--- src/rtl/switch_debouncer.sv ---
// switch_debouncer: synchronizes a bouncing switch level and accepts a new
// level only after STABLE_CYCLES consecutive equal synchronized samples.
// It provides edge pulses, a busy flag and a saturating count of aborted
// qualifications. Every output is a flop that updates on the rising edge,
// so q is already settled when the downstream negative-edge stage samples it.
module switch_debouncer #(
  parameter int STABLE_CYCLES = 16,  // samples needed to accept a level (2 .. 2^20)
  parameter int CNT_W         = 5    // must satisfy 2^CNT_W > STABLE_CYCLES
) (
  input  logic       clock,
  input  logic       resetn,
  input  logic       din_raw,
  output logic       q,
  output logic       rise,
  output logic       fall,
  output logic       busy,
  output logic [7:0] bounce_cnt
);

  typedef enum logic [1:0] {
    S_LOW      = 2'd0,
    S_CHK_HIGH = 2'd1,
    S_HIGH     = 2'd2,
    S_CHK_LOW  = 2'd3
  } state_t;

  // The candidate is accepted when the count reaches this value while the
  // synchronized sample still agrees. The count was set to 1 on entry to a
  // check state, so acceptance happens on the STABLE_CYCLES-th agreeing sample.
  localparam logic [CNT_W-1:0] CNT_LAST = CNT_W'(STABLE_CYCLES - 1);
  localparam logic [CNT_W-1:0] CNT_ONE  = CNT_W'(1);
  localparam logic [7:0]       BNC_MAX  = 8'hFF;

  logic             s1_q;
  logic             s2_q;
  state_t           state_q;
  logic [CNT_W-1:0] cnt_q;
  logic             q_q;
  logic             rise_q;
  logic             fall_q;
  logic             busy_q;
  logic [7:0]       bounce_cnt_q;

  // Two-flop synchronizer. Only s2_q is used by the state machine.
  always_ff @(posedge clock) begin
    if (!resetn) begin
      s1_q <= 1'b0;
      s2_q <= 1'b0;
    end else begin
      s1_q <= din_raw;
      s2_q <= s1_q;
    end
  end

  // Qualification FSM. All outputs are registered here, and reset takes
  // precedence over an acceptance that would otherwise happen in the same cycle.
  always_ff @(posedge clock) begin
    if (!resetn) begin
      state_q      <= S_LOW;
      cnt_q        <= '0;
      q_q          <= 1'b0;
      rise_q       <= 1'b0;
      fall_q       <= 1'b0;
      busy_q       <= 1'b0;
      bounce_cnt_q <= '0;
    end else begin
      rise_q <= 1'b0;
      fall_q <= 1'b0;
      case (state_q)
        S_LOW: begin
          if (s2_q) begin
            state_q <= S_CHK_HIGH;
            cnt_q   <= CNT_ONE;
            busy_q  <= 1'b1;
          end else begin
            cnt_q   <= '0;
            busy_q  <= 1'b0;
          end
        end
        S_CHK_HIGH: begin
          if (!s2_q) begin
            state_q <= S_LOW;
            cnt_q   <= '0;
            busy_q  <= 1'b0;
            if (bounce_cnt_q != BNC_MAX) bounce_cnt_q <= bounce_cnt_q + 8'd1;
          end else if (cnt_q == CNT_LAST) begin
            state_q <= S_HIGH;
            cnt_q   <= '0;
            q_q     <= 1'b1;
            rise_q  <= 1'b1;
            busy_q  <= 1'b0;
          end else begin
            cnt_q   <= cnt_q + CNT_ONE;
          end
        end
        S_HIGH: begin
          if (!s2_q) begin
            state_q <= S_CHK_LOW;
            cnt_q   <= CNT_ONE;
            busy_q  <= 1'b1;
          end else begin
            cnt_q   <= '0;
            busy_q  <= 1'b0;
          end
        end
        S_CHK_LOW: begin
          if (s2_q) begin
            state_q <= S_HIGH;
            cnt_q   <= '0;
            busy_q  <= 1'b0;
            if (bounce_cnt_q != BNC_MAX) bounce_cnt_q <= bounce_cnt_q + 8'd1;
          end else if (cnt_q == CNT_LAST) begin
            state_q <= S_LOW;
            cnt_q   <= '0;
            q_q     <= 1'b0;
            fall_q  <= 1'b1;
            busy_q  <= 1'b0;
          end else begin
            cnt_q   <= cnt_q + CNT_ONE;
          end
        end
        default: begin
          state_q <= S_LOW;
          cnt_q   <= '0;
          busy_q  <= 1'b0;
        end
      endcase
    end
  end

  assign q          = q_q;
  assign rise       = rise_q;
  assign fall       = fall_q;
  assign busy       = busy_q;
  assign bounce_cnt = bounce_cnt_q;

endmodule

--- config.mk ---
export PLATFORM = ihp-sg13g2
export DESIGN_NAME = switch_debouncer
export DESIGN_NICKNAME = d
export VERILOG_FILES = /design/src/rtl/switch_debouncer.sv
export SDC_FILE = /design/constraint.sdc
export NUM_CORES = 1
export LEC_CHECK = 0
export BUFFER_PORTS_ARGS = -buffer_cell sg13g2_buf_2
export CORE_AREA = 20 20 83 86
export DETAILED_ROUTE_END_ITERATION = 8
export DIE_AREA = 0 0 103 106
export PLACE_DENSITY = 0.71
export SLEW_MARGIN = 20
export SYNTH_ARGS = -nofsm -noshare
export SYNTH_HDL_FRONTEND = slang
export SYNTH_SLANG_ARGS = --single-unit
--- constraint.sdc ---
create_clock -name clock -period 1.1 [get_ports clock]
set_input_delay 0.165 -clock clock [delete_from_list [all_inputs] [get_ports clock]]
set_output_delay 0.165 -clock clock [all_outputs]
set_load 0.05 [all_outputs]
--- ihp-sg13g2_excerpts/config.mk ---
# From ihp-sg13g2/config.mk (excerpt)
# A value set with ?= is a default, which the design's own settings replace.
export DONT_USE_CELLS += \
sg13g2_lgcp_1 \
sg13g2_sighold \
sg13g2_slgcp_1 \
sg13g2_dfrbp_2
export IO_PLACER_V ?= Metal2
export IO_PLACER_H ?= Metal3
export CORE_MARGIN ?= 17.5
export PLACE_DENSITY ?= 0.65
export MIN_ROUTING_LAYER    ?= Metal2
export MAX_ROUTING_LAYER    ?= Metal5
--- ihp-sg13g2_excerpts/tech.lef ---
# From ihp-sg13g2/lef/sg13g2_tech.lef (excerpt)
LAYER Metal1
  TYPE ROUTING ;
  DIRECTION HORIZONTAL ;
  PITCH 0.42 ;
  WIDTH 0.16 ;
END Metal1
LAYER Metal2
  TYPE ROUTING ;
  DIRECTION VERTICAL ;
  PITCH 0.48 ;
  WIDTH 0.20 ;
END Metal2
LAYER Metal3
  TYPE ROUTING ;
  DIRECTION HORIZONTAL ;
  PITCH 0.42 ;
  WIDTH 0.20 ;
END Metal3
LAYER Metal4
  TYPE ROUTING ;
  DIRECTION VERTICAL ;
  PITCH 0.48 ;
  WIDTH 0.20 ;
END Metal4
LAYER Metal5
  TYPE ROUTING ;
  DIRECTION HORIZONTAL ;
  PITCH 0.42 ;
  WIDTH 0.20 ;
END Metal5
# From ihp-sg13g2/lef/sg13g2_stdcell.lef (excerpt)
SITE CoreSite
  CLASS CORE ;
  SIZE 0.48 BY 3.78 ;
END CoreSite
--- ihp-sg13g2_excerpts/setRC.tcl ---
# From ihp-sg13g2/setRC.tcl (excerpt)
# kohm/um and pF/um, for estimates until the routed wires are extracted.
set_layer_rc -layer Metal2 -resistance 2.53519E-03 -capacitance 1.69121E-04
set_layer_rc -layer Metal3 -resistance 1.54329E-03 -capacitance 1.82832E-04
set_layer_rc -layer Metal4 -resistance 6.31424E-04 -capacitance 1.66454E-04
set_layer_rc -layer Metal5 -resistance 6.84051E-04 -capacitance 8.57431E-05
set_wire_rc -signal -resistance 2.07259E-03 -capacitance 1.73072E-04
set_wire_rc -clock -resistance 2.48603E-03 -capacitance 1.44812E-04
--- ihp-sg13g2_excerpts/cells.lib ---
/* An excerpt, not the whole library; the values are those that the flow read. Cells: for some kinds
   of gate, the type with the most instances after synthesis of the first run. Some cells of the
   worst setup path after synthesis of the first run are included. Some of that path's arcs have
   their delay table, with only the index points near the path's slews and loads. Of an arc's
   conditions, only those that set its delay on the path are kept. The other tables are samples, cut
   to their first index points. Everything else is left out. */
/* ihp-sg13g2/lib/sg13g2_stdcell_typ_1p20V_25C.lib */
library (sg13g2_stdcell_typ_1p20V_25C) {
  delay_model : table_lookup;
  capacitive_load_unit (1,pf);
  leakage_power_unit : "1pW";
  time_unit : "1ns";
  voltage_unit : "1V";
  nom_temperature : 25;
  nom_voltage : 1.2;
  operating_conditions (sg13g2_stdcell_typ_1p20V_25C) {
    process : 1;
    temperature : 25;
    voltage : 1.2;
  }
  lu_table_template (TIMING_DELAY_7x7ds1) {
    variable_1 : input_net_transition;
    variable_2 : total_output_net_capacitance;
  }
  power_lut_template (passive_POWER_7x1ds1) {
    variable_1 : input_transition_time;
  }
  cell (sg13g2_and2_1) {
    area : 9.072;
    cell_leakage_power : 137.61;
    pin (X) {
      direction : "output";
      function : "(A*B)";
      timing () {
        related_pin : "B";
        timing_sense : positive_unate;
        timing_type : combinational;
        cell_fall (TIMING_DELAY_7x7ds1) {
          index_1 ("0.0186, 0.0966");
          index_2 ("0.001, 0.0234");
          values ( \
            "0.0614448, 0.117965", \
            "0.0973659, 0.155017" \
          );
        }
      }
    }
    pin (A) {
      direction : "input";
      capacitance : 0.00254256;
      rise_capacitance : 0.00254437;
      fall_capacitance : 0.00254074;
    }
    pin (B) {
      direction : "input";
      capacitance : 0.00253612;
      rise_capacitance : 0.0025895;
      fall_capacitance : 0.00248274;
    }
  }
  cell (sg13g2_and3_1) {
    area : 12.7008;
    pin (X) {
      direction : "output";
      function : "(A*B*C)";
      timing () {
        related_pin : "C";
        timing_sense : positive_unate;
        timing_type : combinational;
        cell_rise (TIMING_DELAY_7x7ds1) {
          index_1 ("0.0186, 0.0966, 0.174");
          index_2 ("0.001, 0.0234, 0.039");
          values ( \
            "0.102966, 0.178324, 0.22243", \
            "0.132, 0.208011, 0.252019", \
            "0.152779, 0.230248, 0.274508" \
          );
        }
      }
    }
    pin (A) {
      direction : "input";
      capacitance : 0.00253572;
      rise_capacitance : 0.0025286;
      fall_capacitance : 0.00254283;
    }
    pin (B) {
      direction : "input";
      capacitance : 0.00251441;
      rise_capacitance : 0.00255653;
      fall_capacitance : 0.00247229;
    }
    pin (C) {
      direction : "input";
      capacitance : 0.00252248;
      rise_capacitance : 0.00257661;
      fall_capacitance : 0.00246835;
    }
  }
  cell (sg13g2_and4_1) {
    area : 14.5152;
    pin (X) {
      direction : "output";
      function : "(A*B*C*D)";
      timing () {
        related_pin : "D";
        timing_sense : positive_unate;
        timing_type : combinational;
        cell_rise (TIMING_DELAY_7x7ds1) {
          index_1 ("0.0966, 0.174, 0.3294");
          index_2 ("0.001, 0.0234");
          values ( \
            "0.167619, 0.250848", \
            "0.188147, 0.272422", \
            "0.219707, 0.306693" \
          );
        }
      }
    }
    pin (A) {
      direction : "input";
      capacitance : 0.00236977;
      rise_capacitance : 0.0023564;
      fall_capacitance : 0.00238314;
    }
    pin (B) {
      direction : "input";
      capacitance : 0.00249579;
      rise_capacitance : 0.00253026;
      fall_capacitance : 0.00246131;
    }
    pin (C) {
      direction : "input";
      capacitance : 0.00249119;
      rise_capacitance : 0.00253497;
      fall_capacitance : 0.00244741;
    }
    pin (D) {
      direction : "input";
      capacitance : 0.00249915;
      rise_capacitance : 0.00255237;
      fall_capacitance : 0.00244592;
    }
  }
  cell (sg13g2_buf_2) {
    area : 9.072;
    pin (X) {
      direction : "output";
      function : "A";
      timing () {
        related_pin : "A";
        timing_sense : positive_unate;
        timing_type : combinational;
        cell_rise (TIMING_DELAY_7x7ds1) {
          index_1 ("0.0186, 0.0966, 0.174");
          index_2 ("0.001, 0.0468");
          values ( \
            "0.0560683, 0.126202", \
            "0.0935084, 0.164723", \
            "0.117733, 0.190429" \
          );
        }
      }
    }
    pin (A) {
      direction : "input";
      capacitance : 0.00261926;
      rise_capacitance : 0.002663;
      fall_capacitance : 0.00257552;
    }
  }
  cell (sg13g2_dfrbpq_1) {
    area : 48.9888;
    cell_leakage_power : 510.516;
    pin (Q) {
      direction : "output";
      function : "IQ";
      timing () {
        related_pin : "CLK";
        timing_sense : non_unate;
        timing_type : rising_edge;
        cell_rise (TIMING_DELAY_7x7ds1) {
          index_1 ("0.0186, 0.0966");
          index_2 ("0.0234, 0.039, 0.0648, 0.108");
          values ( \
            "0.221556, 0.264872, 0.336742, 0.456284", \
            "0.259702, 0.303134, 0.374646, 0.494267" \
          );
        }
      }
    }
    pin (CLK) {
      direction : "input";
      capacitance : 0.00276968;
      rise_capacitance : 0.00296935;
      fall_capacitance : 0.00253673;
      internal_power () {
        rise_power (passive_POWER_7x1ds1) {
          index_1 ("0.0186, 0.0966");
          values ( \
            "0.0110468, 0.0106605" \
          );
        }
      }
    }
    pin (D) {
      direction : "input";
      capacitance : 0.00141962;
      rise_capacitance : 0.00140953;
      fall_capacitance : 0.00142972;
    }
    pin (RESET_B) {
      direction : "input";
      capacitance : 0.00508666;
      rise_capacitance : 0.00509659;
      fall_capacitance : 0.00507838;
    }
    ff (IQ,IQN) {
      clear : "RESET_B'";
      clocked_on : "CLK";
      next_state : "D";
    }
  }
  cell (sg13g2_mux2_1) {
    area : 18.144;
    pin (X) {
      direction : "output";
      function : "(!S*A0)+(S*A1)";
      timing () {
        related_pin : "S";
        timing_sense : negative_unate;
        timing_type : combinational;
        when : "(A0 * !A1)";
        cell_fall (TIMING_DELAY_7x7ds1) {
          index_1 ("0.0186, 0.0966, 0.174");
          index_2 ("0.001, 0.0234");
          values ( \
            "0.138607, 0.204684", \
            "0.171992, 0.237997", \
            "0.193266, 0.259153" \
          );
        }
      }
    }
    pin (A0) {
      direction : "input";
      capacitance : 0.00278055;
      rise_capacitance : 0.00282301;
      fall_capacitance : 0.00273808;
    }
    pin (A1) {
      direction : "input";
      capacitance : 0.00288461;
      rise_capacitance : 0.0029269;
      fall_capacitance : 0.00284232;
    }
    pin (S) {
      direction : "input";
      capacitance : 0.00505031;
      rise_capacitance : 0.00509659;
      fall_capacitance : 0.00500403;
    }
  }
  cell (sg13g2_nand4_1) {
    area : 10.8864;
    cell_leakage_power : 91.5718;
    pin (Y) {
      direction : "output";
      function : "!(A*B*C*D)";
    }
    pin (A) {
      direction : "input";
      capacitance : 0.00287103;
      rise_capacitance : 0.00290247;
      fall_capacitance : 0.00283958;
    }
    pin (B) {
      direction : "input";
      capacitance : 0.00301034;
      rise_capacitance : 0.00310698;
      fall_capacitance : 0.00291369;
    }
    pin (C) {
      direction : "input";
      capacitance : 0.00302907;
      rise_capacitance : 0.00313842;
      fall_capacitance : 0.00291972;
    }
    pin (D) {
      direction : "input";
      capacitance : 0.00299934;
      rise_capacitance : 0.00312127;
      fall_capacitance : 0.00287742;
    }
  }
}
# ---- Cells and area after synthesis of the first run, for the excerpt's cell types
# cell_type n total_area_um2
set synth_cell_usage {}
lappend synth_cell_usage {dfrbpq_1 21 1028.8}
lappend synth_cell_usage {nand4_1 8 87.1}
lappend synth_cell_usage {and2_1 8 72.6}
lappend synth_cell_usage {and3_1 5 63.5}
lappend synth_cell_usage {mux2_1 4 72.6}
lappend synth_cell_usage {and4_1 1 14.5}
lappend synth_cell_usage {buf_2 1 9.1}
lappend synth_cell_usage {{other types (16)} 48 431.8}
lappend synth_cell_usage {total 96 1779.9}

# ---- Slew, load and delay along the worst setup path after synthesis of the first run
# Ideal clock, no wire load.
dict set report synth_launch {
  kind {register to register}
  launch_clock_arrival_ns 0.0000
}
# cell_type pins edges in_slew_ns fanout load_pF cell_delay_ns
set synth_path_arcs {}
lappend synth_path_arcs {dfrbpq_1 {CLK -> Q} {rise -> rise} 0.0000 5 0.0617 0.3190}
lappend synth_path_arcs {and4_1 {D -> X} {rise -> rise} 0.2565 2 0.0057 0.2230}
lappend synth_path_arcs {and3_1 {C -> X} {rise -> rise} 0.0545 1 0.0027 0.1220}
lappend synth_path_arcs {buf_2 {A -> X} {rise -> rise} 0.0319 6 0.0201 0.0917}
lappend synth_path_arcs {mux2_1 {S -> X} {rise -> fall} 0.0524 1 0.0025 0.1575}
lappend synth_path_arcs {and2_1 {B -> X} {fall -> fall} 0.0405 1 0.0014 0.0726}
dict set report synth_path_end {
  arrival_time_ns 0.9857
  required_ns 0.9828
  setup_slack_ns -0.0028
}

==> results of run 1 <==
logic make-up after synthesis:
logic type	after synthesis
other cells	1
xor+xnor	5
mux	4
simple gates	46
buf+inv	9
flops	21
compound gates	10
critical path: stages (launching register included):
cell and delay (ns):
dfrbpq_1 0.24, nand4_1 0.21, nor3_2 0.22, mux2_1 0.21, and2_1 0.08
state kept, by name, indices dropped and copies added, names as in the netlist:
signal	flops
q	1
busy	1
state_q	2
fall	1
s2_q	1
rise	1
s1_q	1
bounce_cnt	8
cnt_q	5
routing by layer:
metal / wire length [um] / up-vias / global-route usage
Metal3: 1175 / 6 / 0.05925
Metal5: 0 / - / 0
Metal1: - / 413 / -
Metal4: 62 / 0 / 0
Metal2: 1490 / 316 / 0.1053
worst max-delay path by stage:
stage / startpoint / to / depth (start not counted)
6_report: cnt_q[0]$_SDFF_PN0_ / state_q[1]$_SDFFE_PN0P_ / 4
5_1_grt: cnt_q[0]$_SDFF_PN0_ / state_q[1]$_SDFFE_PN0P_ / 4
4_1_cts: cnt_q[0]$_SDFF_PN0_ / state_q[1]$_SDFFE_PN0P_ / 4
3_5_place_dp: cnt_q[0]$_SDFF_PN0_ / state_q[1]$_SDFFE_PN0P_ / 4
3_3_place_gp: cnt_q[0]$_SDFF_PN0_ / state_q[1]$_SDFFE_PN0P_ / 4
2_1_floorplan: bounce_cnt[1]$_SDFFE_PN0P_ / bounce_cnt[4]$_SDFFE_PN0P_ / 5
area by class of cell:
cell class / count / area (um2)
fill: 212 / 1644
sequential: 21 / 1032
timing repair buffer: 19 / 163.3
multi-input combinational: 65 / 687.7
clock buffer: 5 / 45.36
inverter: 6 / 32.66
tie: 21 / 152.4
clock inverter: 3 / 16.33
synthesized netlist by cell type:
cell / n
tiehi: 1
nor3_2: 1
inv_1: 6
buf_2: 1
o21ai_1: 5
nor4_1: 1
and4_1: 1
xor2_1: 3
and3_1: 5
nor3_1: 3
nand3b_1: 1
nor2b_1: 1
nor2_1: 8
buf_1: 2
nand2_1: 7
a21oi_1: 2
nand4_1: 8
a21o_1: 3
nand3_1: 2
dfrbpq_1: 21
and2_1: 8
xnor2_1: 2
mux2_1: 4
power by group:
part | internal [mW] | switching [mW] | total [mW]
Combinational | 0.00947 | 0.0233 | 0.0327
Clock | 0.0988 | 0.162 | 0.261
Sequential | 1.03 | 0.00451 | 1.04
Total | 1.14 | 0.190 | 1.33
==> impl_metrics.ini, run 1 <==
[synth]
muxShareOfSynthArea = 0.04077
ys_seq_area_frac = 0.5780
synth_warnings = 1
syn_avg_cell_area_um2 = 18.54
yosys-top-cells-area = dfrbpq_1 58%, nand4_1 4.9%, and2_1 4.1%
synth_compound_area_frac = 0.05708
synth_cells = 96
netlist_area_um2 = 1780
synthSimpleGateAreaFrac = 0.2477
synth_top_cell_by_area = dfrbpq_1
ys_types = 23
synth_comb_area_leader = simple AND/OR/NAND/NOR gates
ys_seq_elements = 21
yosysTopAreaCellShare = 0.5780
synth_xor_area_frac = 0.04077

[critical_path]
critPathArrivalTime_ns = 1.16
endpoint_kind = flop
critPathLaunchType = flop
r2r_slack_ns = 0.04
r2r_start = cnt_q[0]$_SDFF_PN0_
rr_worst_depth = 4
reg2reg_to = state_q[1]$_SDFFE_PN0P_
critical_path_class = flop to flop
crit_required_ns = 1.19
path_max_fanout = 5

[timing]
final.period_utilization = 0.9671
setup_viol = 0
fmaxAchievable_ghz = 0.9401
hold_ws_ns = 0.1165
drv_fanout = 0
worst_slew_pin_slew_ns = 0.2175
postLayoutSetupSlackWorst_ns = 0.03623
rsz0062_at_grt = false
min_period_ns = 1.064
max_slew_margin = 0.9132
skew_ns = 0.006705
fin_tns_setup_ns = 0
final_hold_viol_count = 0
slew_violations = 0

[grt]
grt_max_degree = 9
antenna_found_initial = 0
first_global_vias = 729
grt_pass1_wl_um = 4456
grt-ovfl-total = 0
grt.total_usage = 0.03940

[detailed_routing]
wl_per_cell_um = 19.49
via_per_inst = 5.250
first_pass_iters = 4
drtIter0Drc = 45
drc = 0
ant_nets = 0
num_vias = 735
wirelength_um = 2729

[floorplanning]
nWellTaps = 0
start_util = 0.4716
core_um2 = 3774
fp-row-count = 16
dieHeight_um = 106
die_area_um2 = 10920
die_w_um = 103
io-pin-count = 15

[place]
io_buffers = 14
post-place-ws_ns = 0.07548
place_congestion = 0.4928
numPlacedInstances = 132
dp_hpwl_um = 2136
placed_area_um2 = 2068

[cells_and_area]
area_delta_synth_final_pct = 19.67
final_common_cell = tiehi
final_cells = 140
final_net_count = 142
fin_util = 0.5644
layout_common_cells = 21 x tiehi, 19 x dfrbpq_1, 19 x buf_2
diodes = 0
final_area_um2 = 2130
drive_gt1_frac = 0.1571

[cts]
htree_levels = 2
cts_made_buffers = 5
clock_sinks = 21
clockRootBuffer = buf_2
post-cts-setup-buffers = 0
cts_repair_resize_count = 0
clockBufferDepth = 2
cts_tree = built
clock_latency_ns = 0.20
clk_pin_slew_ns = 0.06
ctsHoldBuffers = 0

[outcome]
outcome = complete, no violations

[flow_run]
drv_cap = 0

[hold_path]
hold_path.class = input port to flop
hp-start = din_raw
hold-path-endpoint = s1_q$_SDFF_PN0_
min_delay_path_depth = 2

[power]
p_per_area_nw_per_um2 = 624.8
p_total_mw = 1.331
power_leakage_nw = 109.1
irDropWorstVdd_uv = 2746
(Power assumes the default switching activity.)
==> run 2, diff against run 1 <==
--- a/config.mk
+++ b/config.mk
@@ -6,9 +6,9 @@
 export NUM_CORES = 1
 export LEC_CHECK = 0
 export BUFFER_PORTS_ARGS = -buffer_cell sg13g2_buf_2
-export CORE_AREA = 20 20 83 86
+export CORE_MARGIN = 20
+export CORE_UTILIZATION = 45
 export DETAILED_ROUTE_END_ITERATION = 8
-export DIE_AREA = 0 0 103 106
 export PLACE_DENSITY = 0.71
 export SLEW_MARGIN = 20
 export SYNTH_ARGS = -nofsm -noshare
==> run 2 against run 1 <==
Core utilization grew 4.8 points; first-iteration DRC count shrank 11%; clock-buffer cell count is the same; critical path depth is the same.
==> impl_metrics.ini, run 2 (synthesized netlist as in run 1, its figures left out) <==
[outcome]
outcome = complete, no violations

[detailed_routing]
wl_metal3_um = 1152
wl_metal4_um = 64
wl_metal2_um = 1591
drtIter0Drc = 40
via_per_inst = 5.193
num_vias = 753
wirelength_um = 2809
first_pass_iters = 4
wl_per_cell_um = 19.37
drc = 0
ant_nets = 0

[timing]
min_period_ns = 1.013
max_slew_margin = 0.9228
worst_slew_pin_slew_ns = 0.1937
slew_violations = 0
fmaxAchievable_ghz = 0.9872
setup_viol = 0
fin_tns_setup_ns = 0
final.period_utilization = 0.9209
drv_fanout = 0
final_hold_viol_count = 0
skew_ns = 0.005596

[hold_path]
hold-path-endpoint = s1_q$_SDFF_PN0_
min_delay_path_depth = 2
hp-start = din_raw
hold_path.class = input port to flop

[cts]
clockBufferDepth = 2
clock_sinks = 21
cts_made_buffers = 5
cts_repair_resize_count = 0
ctsHoldBuffers = 0
clockRootBuffer = buf_2
clk_pin_slew_ns = 0.07
post-cts-setup-buffers = 0
cts_tree = built
htree_levels = 2
clock_latency_ns = 0.19

[floorplanning]
core_um2 = 3538
nWellTaps = 0
fp-row-count = 15
io-pin-count = 15
die_area_um2 = 10590
dieHeight_um = 102.9
die_w_um = 102.9
start_util = 0.5031

[cells_and_area]
largest_reg_flops = 8
final_area_um2 = 2168
diodes = 0
final_net_count = 147
final_common_cell = tiehi
area_delta_synth_final_pct = 21.81
layout_common_cells = 21 x tiehi, 20 x buf_2, 19 x dfrbpq_1
fillCellCount = 189
drive_gt1_frac = 0.1586
final_cells = 145

[grt]
grt_pass1_wl_um = 4608
first_global_vias = 735
grt-ovfl-total = 0
antenna_found_initial = 0
grt_max_degree = 9
grt.total_usage = 0.04007

[power]
p_per_area_nw_per_um2 = 612.3
irDropWorstVdd_uv = 5103
power_leakage_nw = 92.65

[critical_path]
crit_chain = and4_1 -> and3_1 -> nand4_1 -> and3_1
r2r_start = bounce_cnt[1]$_SDFFE_PN0P_
endpoint_kind = flop
r2r_slack_ns = 0.09
critPathArrivalTime_ns = 1.09
slowest_stage = dfrbpq_1
startpoint = bounce_cnt[1]$_SDFFE_PN0P_
path_common_cell = and3_1
slowest_delay_ns = 0.24
crit_buf_inv = 0
critPathLaunchType = flop
reg2reg_to = bounce_cnt[6]$_SDFFE_PN0P_
critical_path.top_delay_family = simple AND/OR/NAND/NOR gates
crit_required_ns = 1.18
critical_path_class = flop to flop
path_max_fanout = 6
rr_worst_depth = 4

[flow_run]
drv_cap = 0

[place]
io_buffers = 14
dp_hpwl_um = 2184
numPlacedInstances = 132
place_congestion = 0.4716
placed_area_um2 = 2068
run 2: through the flow:
stage / power (mW) / hold slack [ns] / worst slack [ns] / util
after floorplan: 1.078 / 0.2490 / 0.005756 / -
after global placement: 1.088 / 0.2523 / 0.06917 / 0.5846
after detailed placement: 1.089 / 0.2563 / 0.04005 / 0.5846
after CTS: 1.337 / 0.1157 / 0.02288 / 0.6021
after global routing: 1.366 / 0.1109 / -0.01311 / 0.6128
final: 1.328 / 0.1245 / 0.08706 / 0.6128
run 2: how the worst max path moves through the flow:
stage | endpoint | depth (start not counted) | slack, ns
finish | bounce_cnt[6]$_SDFFE_PN0P_ | 4 | 0.09
global route | state_q[1]$_SDFFE_PN0P_ | 5 | -0.01
CTS | state_q[1]$_SDFFE_PN0P_ | 4 | 0.02
detailed placement | state_q[1]$_SDFFE_PN0P_ | 4 | 0.04
global placement | state_q[1]$_SDFFE_PN0P_ | 4 | 0.07
floorplan | bounce_cnt[4]$_SDFFE_PN0P_ | 5 | 0.006
run 2: per-layer routing:
metal / share of wire / track usage / up-vias
Metal4: 0.023 / 0 / 0
Metal5: 0 / 0 / -
Metal1: - / - / 422
Metal2: 0.57 / 0.1086 / 314
Metal3: 0.41 / 0.05822 / 17
run 2: report_power, final:
part	switching [mW]	total, mW	internal, mW
Clock	0.157	0.256	0.0989
Combinational	0.0249	0.0348	0.00991
Sequential	0.00357	1.04	1.03
run 2: final cells by class:
cell class	instances	area, um2	area share
repair buffers	24	201.4	0.09289
tie cells	21	152.4	0.07029
clock inverters	3	16.33	0.007531
inverters	6	32.66	0.01506
flip-flops and latches	21	1032	0.4761
multi-input cells	65	687.7	0.3172
clock buffers	5	45.36	0.02092
==> run 3, diff against run 2 <==
==> constraint.sdc (replaced) <==
create_clock -name clock -period 1.1 [get_ports clock]
set_input_delay 0.11 -clock clock [delete_from_list [all_inputs] [get_ports clock]]
set_output_delay 0.11 -clock clock [all_outputs]
set_load 0.05 [all_outputs]
==> run 3 against run 2 <==
Sequential share of layout area is 0.32 points higher; flip-flop and latch count stayed put; first-iteration DRC count is 23% higher; final area is 0.67% lower; power is 0.15% lower; clock skew hardly changed; core utilization is 0.41 points lower; largest cell class unchanged.
==> impl_metrics.ini, run 3 (synthesized netlist as in run 1, its figures left out) <==
[timing]
skew_ns = 0.005643
final_hold_viol_count = 0
setup_viol = 0
worst_slew_pin_slew_ns = 0.1921
slew_violations = 0
fmaxAchievable_ghz = 0.9781
max_slew_margin = 0.9234
fin_tns_setup_ns = 0
final.period_utilization = 0.9295
drv_fanout = 0
min_period_ns = 1.022

[cts]
clk_pin_slew_ns = 0.06
ctsHoldBuffers = 0
clock_latency_ns = 0.19
clockRootBuffer = buf_2
clock_sinks = 21
cts_made_buffers = 5
htree_levels = 2
cts_repair_resize_count = 0
cts_tree = built
clockBufferDepth = 2

[grt]
grt_max_degree = 8
grt_pass1_wl_um = 4111
first_global_vias = 676
antenna_found_initial = 0
grt.total_usage = 0.03567
grt-ovfl-total = 0

[critical_path]
critical_path_class = flop to flop
slowest_stage = dfrbpq_1
crit_chain = nand4_1 -> buf_2 -> nor3_2 -> mux2_1 -> and2_1
path_max_fanout = 5
endpoint_kind = flop
critical_path.top_delay_family = simple AND/OR/NAND/NOR gates
slowest_delay_ns = 0.25
startpoint = cnt_q[0]$_SDFF_PN0_
critPathLaunchType = flop
crit_required_ns = 1.18
critPathArrivalTime_ns = 1.10
crit_buf_inv = 1
r2r_start = cnt_q[0]$_SDFF_PN0_

[flow_run]
drv_cap = 0

[floorplanning]
dieHeight_um = 102.9
fp-row-count = 15
die_area_um2 = 10590
start_util = 0.5031
io-pin-count = 15
nWellTaps = 0
die_w_um = 102.9
core_um2 = 3538

[cells_and_area]
final_net_count = 145
fin_util = 0.6087
layout_common_cells = 21 x tiehi, 20 x buf_2, 19 x dfrbpq_1
largest_reg_flops = 8
final_cells = 143
area_delta_synth_final_pct = 21.00
drive_gt1_frac = 0.1608
diodes = 0
final_common_cell = tiehi
ff_latch_area_um2 = 1032
fillCellCount = 199
multi_input_area_um2 = 687.7

[place]
dp_hpwl_um = 2055
place_congestion = 0.4667
io_buffers = 14
numPlacedInstances = 130

[detailed_routing]
ant_nets = 0
wl_per_cell_um = 18.92
first_pass_iters = 4
drtIter0Drc = 49
num_vias = 743
drc = 0
via_per_inst = 5.196
wirelength_um = 2706

[outcome]
outcome = complete, no violations

[power]
p_per_area_nw_per_um2 = 615.5
p_total_mw = 1.326
irDropWorstVdd_uv = 4510
power_leakage_nw = 91.24

[hold_path]
hp-start = din_raw
hold_path.class = input port to flop
[run 3: layout make-up]
cell class	instances	share of cell area
Sequential cell	21	0.4794
Clock buffer	5	0.02106
Timing Repair Buffer	22	0.08677
Clock inverter	3	0.007582
Inverter	6	0.01516
Tie cell	21	0.07077
Multi-Input combinational cell	65	0.3193
[run 3: per-layer routing]
metal | vias to the layer above | routed length (um) | GRT usage
Metal4 | 0 | 50 | 0
Metal3 | 12 | 1071 | 0.05141
Metal5 | - | 0 | 0
Metal1 | 417 | - | -
Metal2 | 314 | 1584 | 0.09727
[run 3: worst paths after layout]
| path | cells after the start | end | slack, ns |
|---|---|---|---|
| worst min-delay path | 2 | s1_q$_SDFF_PN0_ | 0.07 |
| worst max register to register | 5 | state_q[1]$_SDFFE_PN0P_ | 0.08 |
| worst max-delay path | 5 | state_q[1]$_SDFFE_PN0P_ | 0.08 |
| worst min register to register | 1 | s2_q$_SDFF_PN0_ | 0.27 |
[run 3: stage by stage]
step	area [um2]	hold slack, ns	setup slack (ns)
global placement	2054	0.2537	0.08223
CTS	2116	0.05979	0.03149
floorplan	1929	0.2013	0.005756
global route	2154	0.05099	-0.01594
finish	2154	0.06643	0.07756
detailed placement	2054	0.2556	0.06349
[run 3: report_power, final]
part           switching, mW  internal [mW]
Clock                  0.158         0.0989
Sequential           0.00457           1.03
Combinational         0.0227        0.00896
Total                  0.185           1.14
[run 3: repair_timing]
item,4_1_cts,5_1_grt
endpoints found under the hold margin,0,0
setup buffers,0,5
setup endpoints to repair,0,4
